==> src/rtl/axis_burst_framer.sv <==
// axis_burst_framer: groups an AXI-Stream word flow into bursts of up to BURST beats,
// closing a partial burst after TIMEOUT idle cycles or on flush_i.
//   clock, reset_n         : clock and asynchronous active-low reset
//   s_tvalid/s_tready/s_tdata : upstream words (FIFO read side)
//   m_tvalid/m_tready/m_tlast/m_tdata : framed output stream
//   flush_i                : force-close the burst containing the held word
//   busy_o                 : a word is held or being output
module axis_burst_framer #(
    parameter int WIDTH   = 8,
    parameter int BURST   = 16,
    parameter int TIMEOUT = 15
) (
    input  logic             clock,
    input  logic             reset_n,
    input  logic             s_tvalid,
    output logic             s_tready,
    input  logic [WIDTH-1:0] s_tdata,
    output logic             m_tvalid,
    input  logic             m_tready,
    output logic             m_tlast,
    output logic [WIDTH-1:0] m_tdata,
    input  logic             flush_i,
    output logic             busy_o
);
    localparam int BW = $clog2(BURST) + 1;
    localparam int IW = $clog2(TIMEOUT) + 1;
    localparam logic [BW-1:0] BEAT_MAX = BW'(BURST - 1);
    localparam logic [IW-1:0] IDLE_MAX = IW'(TIMEOUT);

    logic             hvalid_q, hvalid_d;
    logic [WIDTH-1:0] hdata_q, hdata_d;
    logic             m_tvalid_q, m_tvalid_d;
    logic             m_tlast_q, m_tlast_d;
    logic [WIDTH-1:0] m_tdata_q, m_tdata_d;
    logic [BW-1:0]    beat_q, beat_d;
    logic [IW-1:0]    idle_q, idle_d;
    logic             ofree, accept, close, promote;

    always_comb begin
        ofree    = !m_tvalid_q || m_tready;
        // Gated by reset_n so upstream sees no accept while reset is asserted.
        s_tready = reset_n && (!hvalid_q || ofree);
        accept   = s_tvalid && s_tready;
        close    = beat_q == BEAT_MAX || idle_q == IDLE_MAX || flush_i;
        // The held word leaves only once its successor arrives or the burst closes,
        // so the last flag is always known at promotion time.
        promote  = hvalid_q && ofree && (s_tvalid || close);
        hvalid_d   = accept ? 1'b1 : (promote ? 1'b0 : hvalid_q);
        hdata_d    = accept ? s_tdata : hdata_q;
        m_tvalid_d = promote ? 1'b1 : (m_tready ? 1'b0 : m_tvalid_q);
        m_tdata_d  = promote ? hdata_q : m_tdata_q;
        m_tlast_d  = promote ? close : m_tlast_q;
        beat_d     = promote ? (close ? '0 : beat_q + 1'b1) : beat_q;
        idle_d     = (accept || !hvalid_q) ? '0 : (idle_q == IDLE_MAX ? idle_q : idle_q + 1'b1);
    end

    always_ff @(posedge clock or negedge reset_n) begin
        if (!reset_n) begin
            hvalid_q   <= 1'b0;
            hdata_q    <= '0;
            m_tvalid_q <= 1'b0;
            m_tlast_q  <= 1'b0;
            m_tdata_q  <= '0;
            beat_q     <= '0;
            idle_q     <= '0;
        end else begin
            hvalid_q   <= hvalid_d;
            hdata_q    <= hdata_d;
            m_tvalid_q <= m_tvalid_d;
            m_tlast_q  <= m_tlast_d;
            m_tdata_q  <= m_tdata_d;
            beat_q     <= beat_d;
            idle_q     <= idle_d;
        end
    end

    assign m_tvalid = m_tvalid_q;
    assign m_tlast  = m_tlast_q;
    assign m_tdata  = m_tdata_q;
    assign busy_o   = hvalid_q || m_tvalid_q;
endmodule

==> config.mk <==
export PLATFORM = asap7
export DESIGN_NAME = axis_burst_framer
export DESIGN_NICKNAME = d
export VERILOG_FILES = /design/src/rtl/axis_burst_framer.sv
export SDC_FILE = /design/constraint.sdc
export NUM_CORES = 1
export LEC_CHECK = 0
export BUFFER_PORTS_ARGS = -buffer_cell BUFx2_ASAP7_75t_R
export CAP_MARGIN = 20
export CORE_MARGIN = 1
export CORE_UTILIZATION = 40
export CORNER = BC
export DETAILED_ROUTE_END_ITERATION = 7
export PLACE_DENSITY_LB_ADDON = 0.15
export SLEW_MARGIN = 25
export SYNTH_ARGS = -nofsm -noshare
export SYNTH_HDL_FRONTEND = slang
export SYNTH_SLANG_ARGS = --single-unit
==> constraint.sdc <==
# times in ps, capacitances in fF
create_clock -name clock -period 170 [get_ports clock]
set_input_delay 8.5 -clock clock [delete_from_list [all_inputs] [get_ports clock]]
set_output_delay 8.5 -clock clock [all_outputs]
set_load 10 [all_outputs]
---- Word level (Yosys, flattened, before mapping) ----
Index checks and enable logic that the tools add are counted.
storage, ports and cells
  output and inout port bits .............. 12
  register bits after elaboration ......... 29
operators by class
  reduce and logical (&&, ||, !) cells .... 15
  eq/ne operators ......................... 3
  $add $sub $neg .......................... 2
  muxes and demuxes ....................... 7
operator list
  cell                                           number
  2-to-1 mux 5 bit                               3
  adder 5 x 1 -> 5 bit, second input constant    2
  == test 5 x 4 -> 1 bit, second input constant  2
  logical OR 1 bit                               7
  logical AND 1 bit                              4
  2-to-1 mux 1 bit                               4
  nonzero test 2 bit                             2
  logical NOT 1 bit                              2
  != test 2 bit, second input constant           1

---- Logic depth before layout (Yosys ltp) ----
Gate-level depths: netlist of the first run.
  depth in word-level cells ............... 7
  depth in mapped cells ................... 6

---- Worst setup path before layout of the first run ----
No wires, ideal clock.
  path type ............................... register to register
  from .................................... register idle_q[0]
  to ...................................... register m_tdata_q[0] (netlist: m_tdata[0])
  arrival ................................. 176.5 ps
  path slack .............................. -21.8 ps
  cell stages (with the launch flop) ...... 6
  path through ............................ DFFASRHQNx1 -> OR4x1 -> OA221x2 -> AO21x2 -> BUFx6f -> AOI21x1
between the ends
  longest elaborated chain between the ends .. 5
RTL lines
  what                            RTL line  source
  start: declaration              36        logic [IW-1:0] idle_q, idle_d;
  start signal: assignment        73        idle_q <= idle_d;
  == test 5 x 4 -> 1 bit          44        close = beat_q == BEAT_MAX || idle_q == IDLE_MAX || flush_i;
  logical OR 1 bit (2 in series)  44
  logical OR 1 bit                47        promote = hvalid_q && ofree && (s_tvalid || close);
  logical AND 1 bit               47
  end signal: assignment          71        m_tdata_q <= m_tdata_d;
  end: declaration                34        logic [WIDTH-1:0] m_tdata_q, m_tdata_d;
Every way passes these cells.
A chain may end at the register's enable or synchronous reset.

---- Final worst setup path of the first run ----
  from .................................... register idle_q[1]
  to ...................................... register m_tdata_q[4] (netlist: m_tdata[4])
The elaborated chain is that of the path after synthesis.

==> reports/qor.yml, run 1 <==
sta:
  max_slew_margin: 0.794
  setup_viol: 6
  min_period_over_period: 1.01
  whs_ps: 2.54
  finalMaxSlewViolations: 0
  period_needed_ps: 171
  tightest_slew_ps: 66.0
  fin_skew_ps: 3.29
  hold_viol_final: 0
  setup_tns_ps: -3.83
  rsz0062_at_grt: "yes"
  fmax_mhz: 5840
  fin_ws_ps: -1.32
status:
  status: "finished with violations"
  violations: "negative setup slack"
yosys:
  synth.top_cell.area_share: 0.527
  synth_ff_type: "DFFASRHQNx1"
  yosys.cell_types.count: 23
  synthArstFlopShare: 1.00
  synth-seq-area-share: 0.527
  yosys.area.top_type: "DFFASRHQNx1"
  ys_ff_latch: 29
  syn_area_per_cell_um2: 0.149
  netlist_instances: 140
  ys_top_cells_by_area: "DFFASRHQNx1 53%, AO21x1 7.1%, AOI211x1 6.7%"
  syn_area_um2: 20.9
  ys_warn_count: 1
final_layout:
  drive_gt1_frac: 0.336
  area_growth_pct: 36.3
  num_antenna_cells: 0
  nNetsFinal: 242
power:
  power.density_mw_per_mm2: 42600
  peakVddDrop_mv: 5.84
  total_power_mw: 1.21
  leakage_nw: 12.4
drt:
  drc_errors: 0
  ant_nets: 0
  dr.pass1.iters: 2
  wire_per_inst_um: 1.36
  drt-vias-per-instance: 5.49
  routed_wl_um: 381
  drt_iter0_drc: 46
  vias: 1542
global_routing:
  grt_max_degree: 30
  grt_overflow_total: 0
  grt_pass1_vias: 1485
  grt_pass1_wl_um: 658
  grtUsageTotal: 0.0607
critical_path:
  path_cells: "OR4x1, OA221x2, AO21x2, AOI21x1"
  crit_type: "flip-flop to flip-flop"
  startpoint: "idle_q[1]"
  end_kind: "flip-flop"
  cp_data_arrival_time_ps: 194
  critPathRequiredTime_ps: 192
  r2r-end: "m_tdata[4]"
  reg2reg_setup_slack_ps: -1
  worst-path-buf-inv: 0
  crit_family: "compound AO/OA/AOI/OAI gates"
  cp_num_cells: 4
  cp_max_fo: 12
  r2r_start: "idle_q[1]"
  slowest_delay_ps: 45
  reg2regPathDepth: 4
  critPathLaunchType: "flip-flop"
  worstSetupEndpoint: "m_tdata[4]"
  cp_slowest_cell: "DFFASRHQNx1"
clocking:
  clk_latency_ps: 37
  cts_resized: 0
  clk_pin_slew_ps: 20
  cts-htree-levels: 2
  cts-root-buf: "BUFx2"
  clk_path_buf_depth: 2
  tritoncts: "done"
  cts_buffers: 5
  cts.sink_count: 29
die:
  die_w_um: 9.22
  start_util: 0.414
  fp.dieH_um: 9.22
  die_area_um2: 85.0
  pin_count: 25
  core_area_um2: 50.4
  rows: 26
placed_design:
  io_buffers: 24
  place_hpwl_um: 283
  globalplace.congestion: 0.509
job:
  cap_violations: 0
min_path:
  min-delay-path-class: "primary input to asynchronous set/reset pin"
==> worst min-delay path by stage <==
stage	end	slack, ps	cells after the start
floorplan	beat_q[0]	-8	0
global placement	hdata_q[2]	23	2
detailed placement	hdata_q[1]	23	2
CTS	m_tvalid	3	4
global route	m_tvalid	2	4
finish	hdata_q[0]	3	3
==> cell usage after synthesis, types with 2 or more instances <==
master	instances
INVx1	27
OR4x1	3
DFFASRHQNx1	29
AND2x2	2
AND4x1	2
AO21x1	17
AND3x1	4
OAI21x1	2
OR3x1	3
BUFx2	4
AOI211x1	8
NOR2x1	11
OA21x2	3
NAND2x1	7
AOI21x1	8
OA211x2	2
AND5x1	2
==> tightest hold or removal path, cell delays in order <==
cell and delay (ps):
BUFx2 10, BUFx2 14, BUFx3 32
==> placed cells by master, fill, tap and decap left out, types with 2 or more instances in the layout <==
cell         instances
AOI211x1             8
INVx1               27
AND4x1               2
DFFASRHQNx1         29
AOI21x1              8
OR3x1                3
BUFx2               49
AO21x1              17
OA211x2              2
NAND2x1              7
OA21x2               3
AND5x1               2
BUFx3               15
OAI21x1              2
AND2x2               2
OR4x1                3
AND3x1               4
TIEHIx1             29
NOR2x1              11
BUFx6f               2
==> repair_timing <==
action,4_1_cts,5_1_grt
setup buffers,0,1
gates cloned,0,0
hold endpoints to repair,39,0
hold buffers,19,0
endpoints found under the setup margin,4,15
pin swaps,0,2
==> cell type report <==
cell class                      instances  area, µm²
Tap cell                               52       1.52
Multi-Input combinational cell         77       8.12
Fill cell                             275       22.0
Clock buffer                            7      0.612
Timing Repair Buffer                   60       4.74
Tie cell                               29       1.27
Sequential cell                        29       11.0
Inverter                               27       1.18
==> power by group <==
part | switching (mW) | internal, mW | leakage (nW)
logic | 0.411 | 0.222 | 8.71
registers | 0.0670 | 0.354 | 3.27
clock network | 0.0844 | 0.0733 | 0.413
total | 0.562 | 0.649 | 12.4
==> logic make-up after synthesis <==
kind of cell / Yosys count / synth area share
compound gates: 42 / 0.236
simple gates: 35 / 0.153
buf+inv: 33 / 0.0818
flops: 29 / 0.527
other cells: 1 / 0.00210
==> through the flow <==
step | cell area (µm²) | std cells | utilization | worst slack, ps
after detailed placement | 26.3 | 254 | 0.523 | 3.20
after floorplan | 22.1 | 168 | - | -19.9
final | 28.4 | 281 | 0.564 | -1.32
after CTS | 28.3 | 280 | 0.562 | -0.462
after global routing | 28.4 | 281 | 0.564 | -3.31
after global placement | 26.3 | 254 | 0.523 | 5.68
==> registers in the layout, summed over array words and instances, names as in the netlist <==
| name | flops |
|---|---|
| hdata_q | 8 |
| m_tdata | 8 |
| beat_q | 5 |
| idle_q | 5 |
| hvalid_q | 1 |
| m_tlast | 1 |
| m_tvalid | 1 |
==> metal layers <==
metal	up-vias	track usage	wire [µm]
M2	835	0.133	155
M1	610	-	-
M3	78	0.111	179
M7	-	0	0
M5	0	0.0273	15
M4	19	0.0281	30
M6	0	0	0
Note: power is estimated with default switching activity, not from simulation.
==> inputs of run 2 (changes only) <==
- clock period: 170 -> 209 ps (I/O delays scaled with it)
==> reports/qor.yml, run 2 (synthesis gave the netlist of run 1 again) <==
drt:
  wl_m4_um: 34
  m3_length_um: 176
  vias: 1479
  ant_nets: 0
  routed_wl_um: 365
  wire_per_inst_um: 1.35
  dr.pass1.iters: 2
  drt_iter0_drc: 30
  m2_length_um: 138
  drt-vias-per-instance: 5.46
  drc_errors: 0
sta:
  tightest_slew_ps: 68.2
  min_period_over_period: 0.908
  finalMaxSlewViolations: 0
  period_needed_ps: 190
  fmax_mhz: 5270
  hold_viol_final: 0
  rsz0062_at_grt: "no"
  setup_tns_ps: 0
  setup_viol: 0
  max_slew_margin: 0.787
  fin_skew_ps: 2.83
  whs_ps: 4.08
clocking:
  clk_path_buf_depth: 2
  cts-root-buf: "BUFx2"
  clk_pin_slew_ps: 20
  cts_hold_buffers: 19
  cts_resized: 0
  clk_latency_ps: 36
  cts-htree-levels: 2
  postCtsSetupBuffers: 0
  cts_buffers: 5
  cts.sink_count: 29
  tritoncts: "done"
critical_path:
  crit_family: "simple AND/OR/NAND/NOR gates"
  cp_slowest_cell: "DFFASRHQNx1"
  critPathLaunchType: "flip-flop"
  cp_data_arrival_time_ps: 223
  critPathRequiredTime_ps: 242
  end_kind: "flip-flop"
  worst-path-buf-inv: 1
  crit_type: "flip-flop to flip-flop"
  path_cells: "OR4x1, OA221x2, BUFx3, AND5x1, AO21x1"
  slowest_delay_ps: 51
  cp_max_fo: 17
final_layout:
  design_area_um2: 27.3
  area_growth_pct: 31.0
  nNetsFinal: 231
  final_cell_mix: "51 x BUFx2, 29 x DFFASRHQNx1, 29 x TIEHIx1, 27 x INVx1, 17 x AO21x1"
  drive_gt1_frac: 0.306
  num_antenna_cells: 0
  fin_util: 0.542
  final_common_cell: "BUFx2"
die:
  fp.dieH_um: 9.22
  die_w_um: 9.22
  pin_count: 25
  rows: 26
  core_area_um2: 50.4
  die_area_um2: 85.0
  start_util: 0.414
global_routing:
  grt_max_degree: 31
  grtUsageTotal: 0.0563
  grt_pass1_wl_um: 614
  grt_pass1_vias: 1459
  grt_overflow_total: 0
power:
  leakage_nw: 10.9
  power.density_mw_per_mm2: 34600
  total_power_uw: 947
  peakVddDrop_mv: 4.92
job:
  cap_violations: 0
placed_design:
  place_hpwl_um: 270
  placed_cell_area_um2: 25.4
  io_buffers: 24
  globalplace.congestion: 0.510
status:
  status: "complete, no violations"
min_path:
  min-delay-path-class: "primary input to asynchronous set/reset pin"
## run 2: cell types whose count changed in the layout (fill, tap and decap cells not counted), sizes merged
cell | before | now
BUF | 67 | 57
## run 2: area by class of cell
type                    count  area [µm²]
multi-input cells          77        8.12
tie cells                  29        1.27
clock buffers               8       0.583
fillers                   274        23.1
flip-flops and latches     29        11.0
well taps                  52        1.52
inverters                  27        1.18
repair buffers             49        3.66
## run 2: through the flow
stage                     setup WS, ps  cells
final                             19.2    271
after CTS                         19.5    271
after global placement            24.8    244
after detailed placement          21.7    244
after global routing              14.5    271
after floorplan                   17.2    168
## run 2: worst paths after layout
kind / start / end / slack [ps] / cells after the start
setup / recovery: idle_q[2] / beat_q[1] / 19 / 5
hold / removal: reset_n / hdata_q[2] / 4 / 3
setup reg to reg: idle_q[2] / beat_q[1] / 19 / 5
hold reg to reg: m_tdata[4] / m_tdata[4] / 40 / 1
max in group asynchronous: reset_n / idle_q[2] / 186 / 3
min in group clock: m_tready / m_tvalid / 5 / 4
## run 2: where the power goes
group	switching (mW)	total (mW)	internal [mW]
Clock	0.0680	0.118	0.0503
Combinational	0.316	0.474	0.158
Sequential	0.0658	0.354	0.288
## run 2: worst register-to-register path, stage delays in order, from the launching register on
cell,delay (ps)
DFFASRHQNx1,51
OR4x1,37
OA221x2,32
BUFx3,26
AND5x1,26
AO21x1,16
## run 2: per-layer routing
| layer | part of all wire | vias to the layer above | GRT usage |
|---|---|---|---|
| M7 | 0 | - | 0 |
| M6 | 0 | 0 | 0 |
| M5 | 0.044 | 0 | 0.0253 |
| M4 | 0.093 | 19 | 0.0262 |
| M3 | 0.48 | 86 | 0.107 |
| M2 | 0.38 | 785 | 0.118 |
| M1 | - | 589 | - |
==> inputs of run 3 (changes only) <==
- MAX_ROUTING_LAYER: default -> M5
==> reports/qor.yml, run 3 (synthesis gave the netlist of run 1 again) <==
final_layout:
  fin_util: 0.548
  area_growth_pct: 32.5
  n_fill_cell: 280
  nNetsFinal: 231
  final_common_cell: "BUFx2"
  drive_gt1_frac: 0.306
  num_antenna_cells: 0
  final_cell_mix: "49 x BUFx2, 29 x DFFASRHQNx1, 29 x TIEHIx1, 27 x INVx1, 17 x AO21x1"
sta:
  min_period_over_period: 0.917
  whs_ps: 3.64
  hold_viol_final: 0
  tightest_slew_ps: 66.2
  finalMaxSlewViolations: 0
  fmax_mhz: 5220
  max_slew_margin: 0.793
  rsz0062_at_grt: "no"
  fin_skew_ps: 3.36
  setup_tns_ps: 0
  setup_viol: 0
  period_needed_ps: 192
global_routing:
  grt_overflow_total: 0
  grt_util_m2: 0.123
  m3_usage: 0.109
  grtUsageTotal: 0.0735
  grt_busiest_layer: "M2"
  grt_pass1_vias: 1423
  grt_pass1_wl_um: 623
  use_m4: 0.0247
  grt_max_degree: 31
die:
  die_area_um2: 85.0
  die_w_um: 9.22
  pin_count: 25
  fp.dieH_um: 9.22
  rows: 26
  core_area_um2: 50.4
  start_util: 0.414
clocking:
  cts_resized: 0
  clk_path_buf_depth: 2
  cts.sink_count: 29
  cts-htree-levels: 2
  clk_pin_slew_ps: 21
  clk_latency_ps: 37
  tritoncts: "done"
  cts-root-buf: "BUFx2"
  postCtsSetupBuffers: 0
  cts_buffers: 5
drt:
  drc_errors: 0
  drt-vias-per-instance: 5.32
  ant_nets: 0
  dr.pass1.iters: 2
  drt_iter0_drc: 51
  vias: 1442
  wire_per_inst_um: 1.33
  routed_wl_um: 361
critical_path:
  worst-path-buf-inv: 1
  path_cells: "OR4x1, OA221x2, BUFx3, AND5x1, AO21x1"
  crit_type: "flip-flop to flip-flop"
  end_kind: "flip-flop"
  crit_family: "simple AND/OR/NAND/NOR gates"
  cp_slowest_cell: "DFFASRHQNx1"
  cp_max_fo: 17
  cp_data_arrival_time_ps: 224
  critPathLaunchType: "flip-flop"
  slowest_delay_ps: 51
  critPathRequiredTime_ps: 241
  reg2reg_setup_slack_ps: 17
placed_design:
  io_buffers: 24
  globalplace.congestion: 0.570
  place_hpwl_um: 267
min_path:
  min-delay-path-class: "primary input to asynchronous set/reset pin"
power:
  leakage_nw: 11.3
  power.density_mw_per_mm2: 36200
  peakVddDrop_mv: 5.58
status:
  status: "complete, no violations"
job:
  cap_violations: 0
==> run 3: final timing paths <==
| path | from | endpoint | cells after the start |
|---|---|---|---|
| worst max-delay path | idle_q[2] | beat_q[1] | 5 |
| worst min-delay path | reset_n | hdata_q[3] | 3 |
| worst max register to register | idle_q[2] | beat_q[1] | 5 |
| worst min register to register | m_tdata[6] | m_tdata[6] | 1 |
| max in group asynchronous | reset_n | idle_q[1] | 3 |
| min in group clock | m_tready | m_tvalid | 4 |
==> run 3: worst reg2reg max path, stage delays in order (launching register included) <==
cell         delay, ps
DFFASRHQNx1         51
OR4x1               37
OA221x2             32
BUFx3               26
AND5x1              26
AO21x1              16
==> run 3: cell type report <==
| type | count | area (µm²) | share of cell area |
|---|---|---|---|
| sequential | 29 | 11.0 | 0.398 |
| tie | 29 | 1.27 | 0.0459 |
| multi-input combinational | 77 | 8.12 | 0.294 |
| inverter | 27 | 1.18 | 0.0427 |
| clock buffer | 8 | 0.904 | 0.0327 |
| timing repair buffer | 49 | 3.66 | 0.132 |
| tap | 52 | 1.52 | 0.0549 |
==> run 3: metal layers <==
metal  up-vias  wire, µm
M1         589         -
M2         764       142
M3          71       175
M4          18        29
M5           0        13
M6           0         0
M7           -         0
==> run 3: timing repair <==
item                                   4_1_cts  5_1_grt
setup endpoints to repair                    0        0
hold buffers                                19        0
endpoints found under the hold margin       39        0
==> run 3: stage by stage <==
stage | instance area [µm²] | cells | power (mW) | setup slack (ps)
finish | 27.6 | 271 | 1.00 | 17.4
CTS | 27.6 | 271 | 1.01 | 17.8
floorplan | 22.1 | 168 | 0.738 | 17.2
global route | 27.6 | 271 | 1.04 | 13.6
global placement | 25.4 | 244 | 0.825 | 24.8
detailed placement | 25.4 | 244 | 0.829 | 21.8
==> run 3: power by group <==
part	leakage, nW	total [mW]	switching, mW	internal, mW
logic	7.31	0.475	0.317	0.158
registers	3.27	0.353	0.0655	0.288
clock network	0.718	0.174	0.0715	0.102
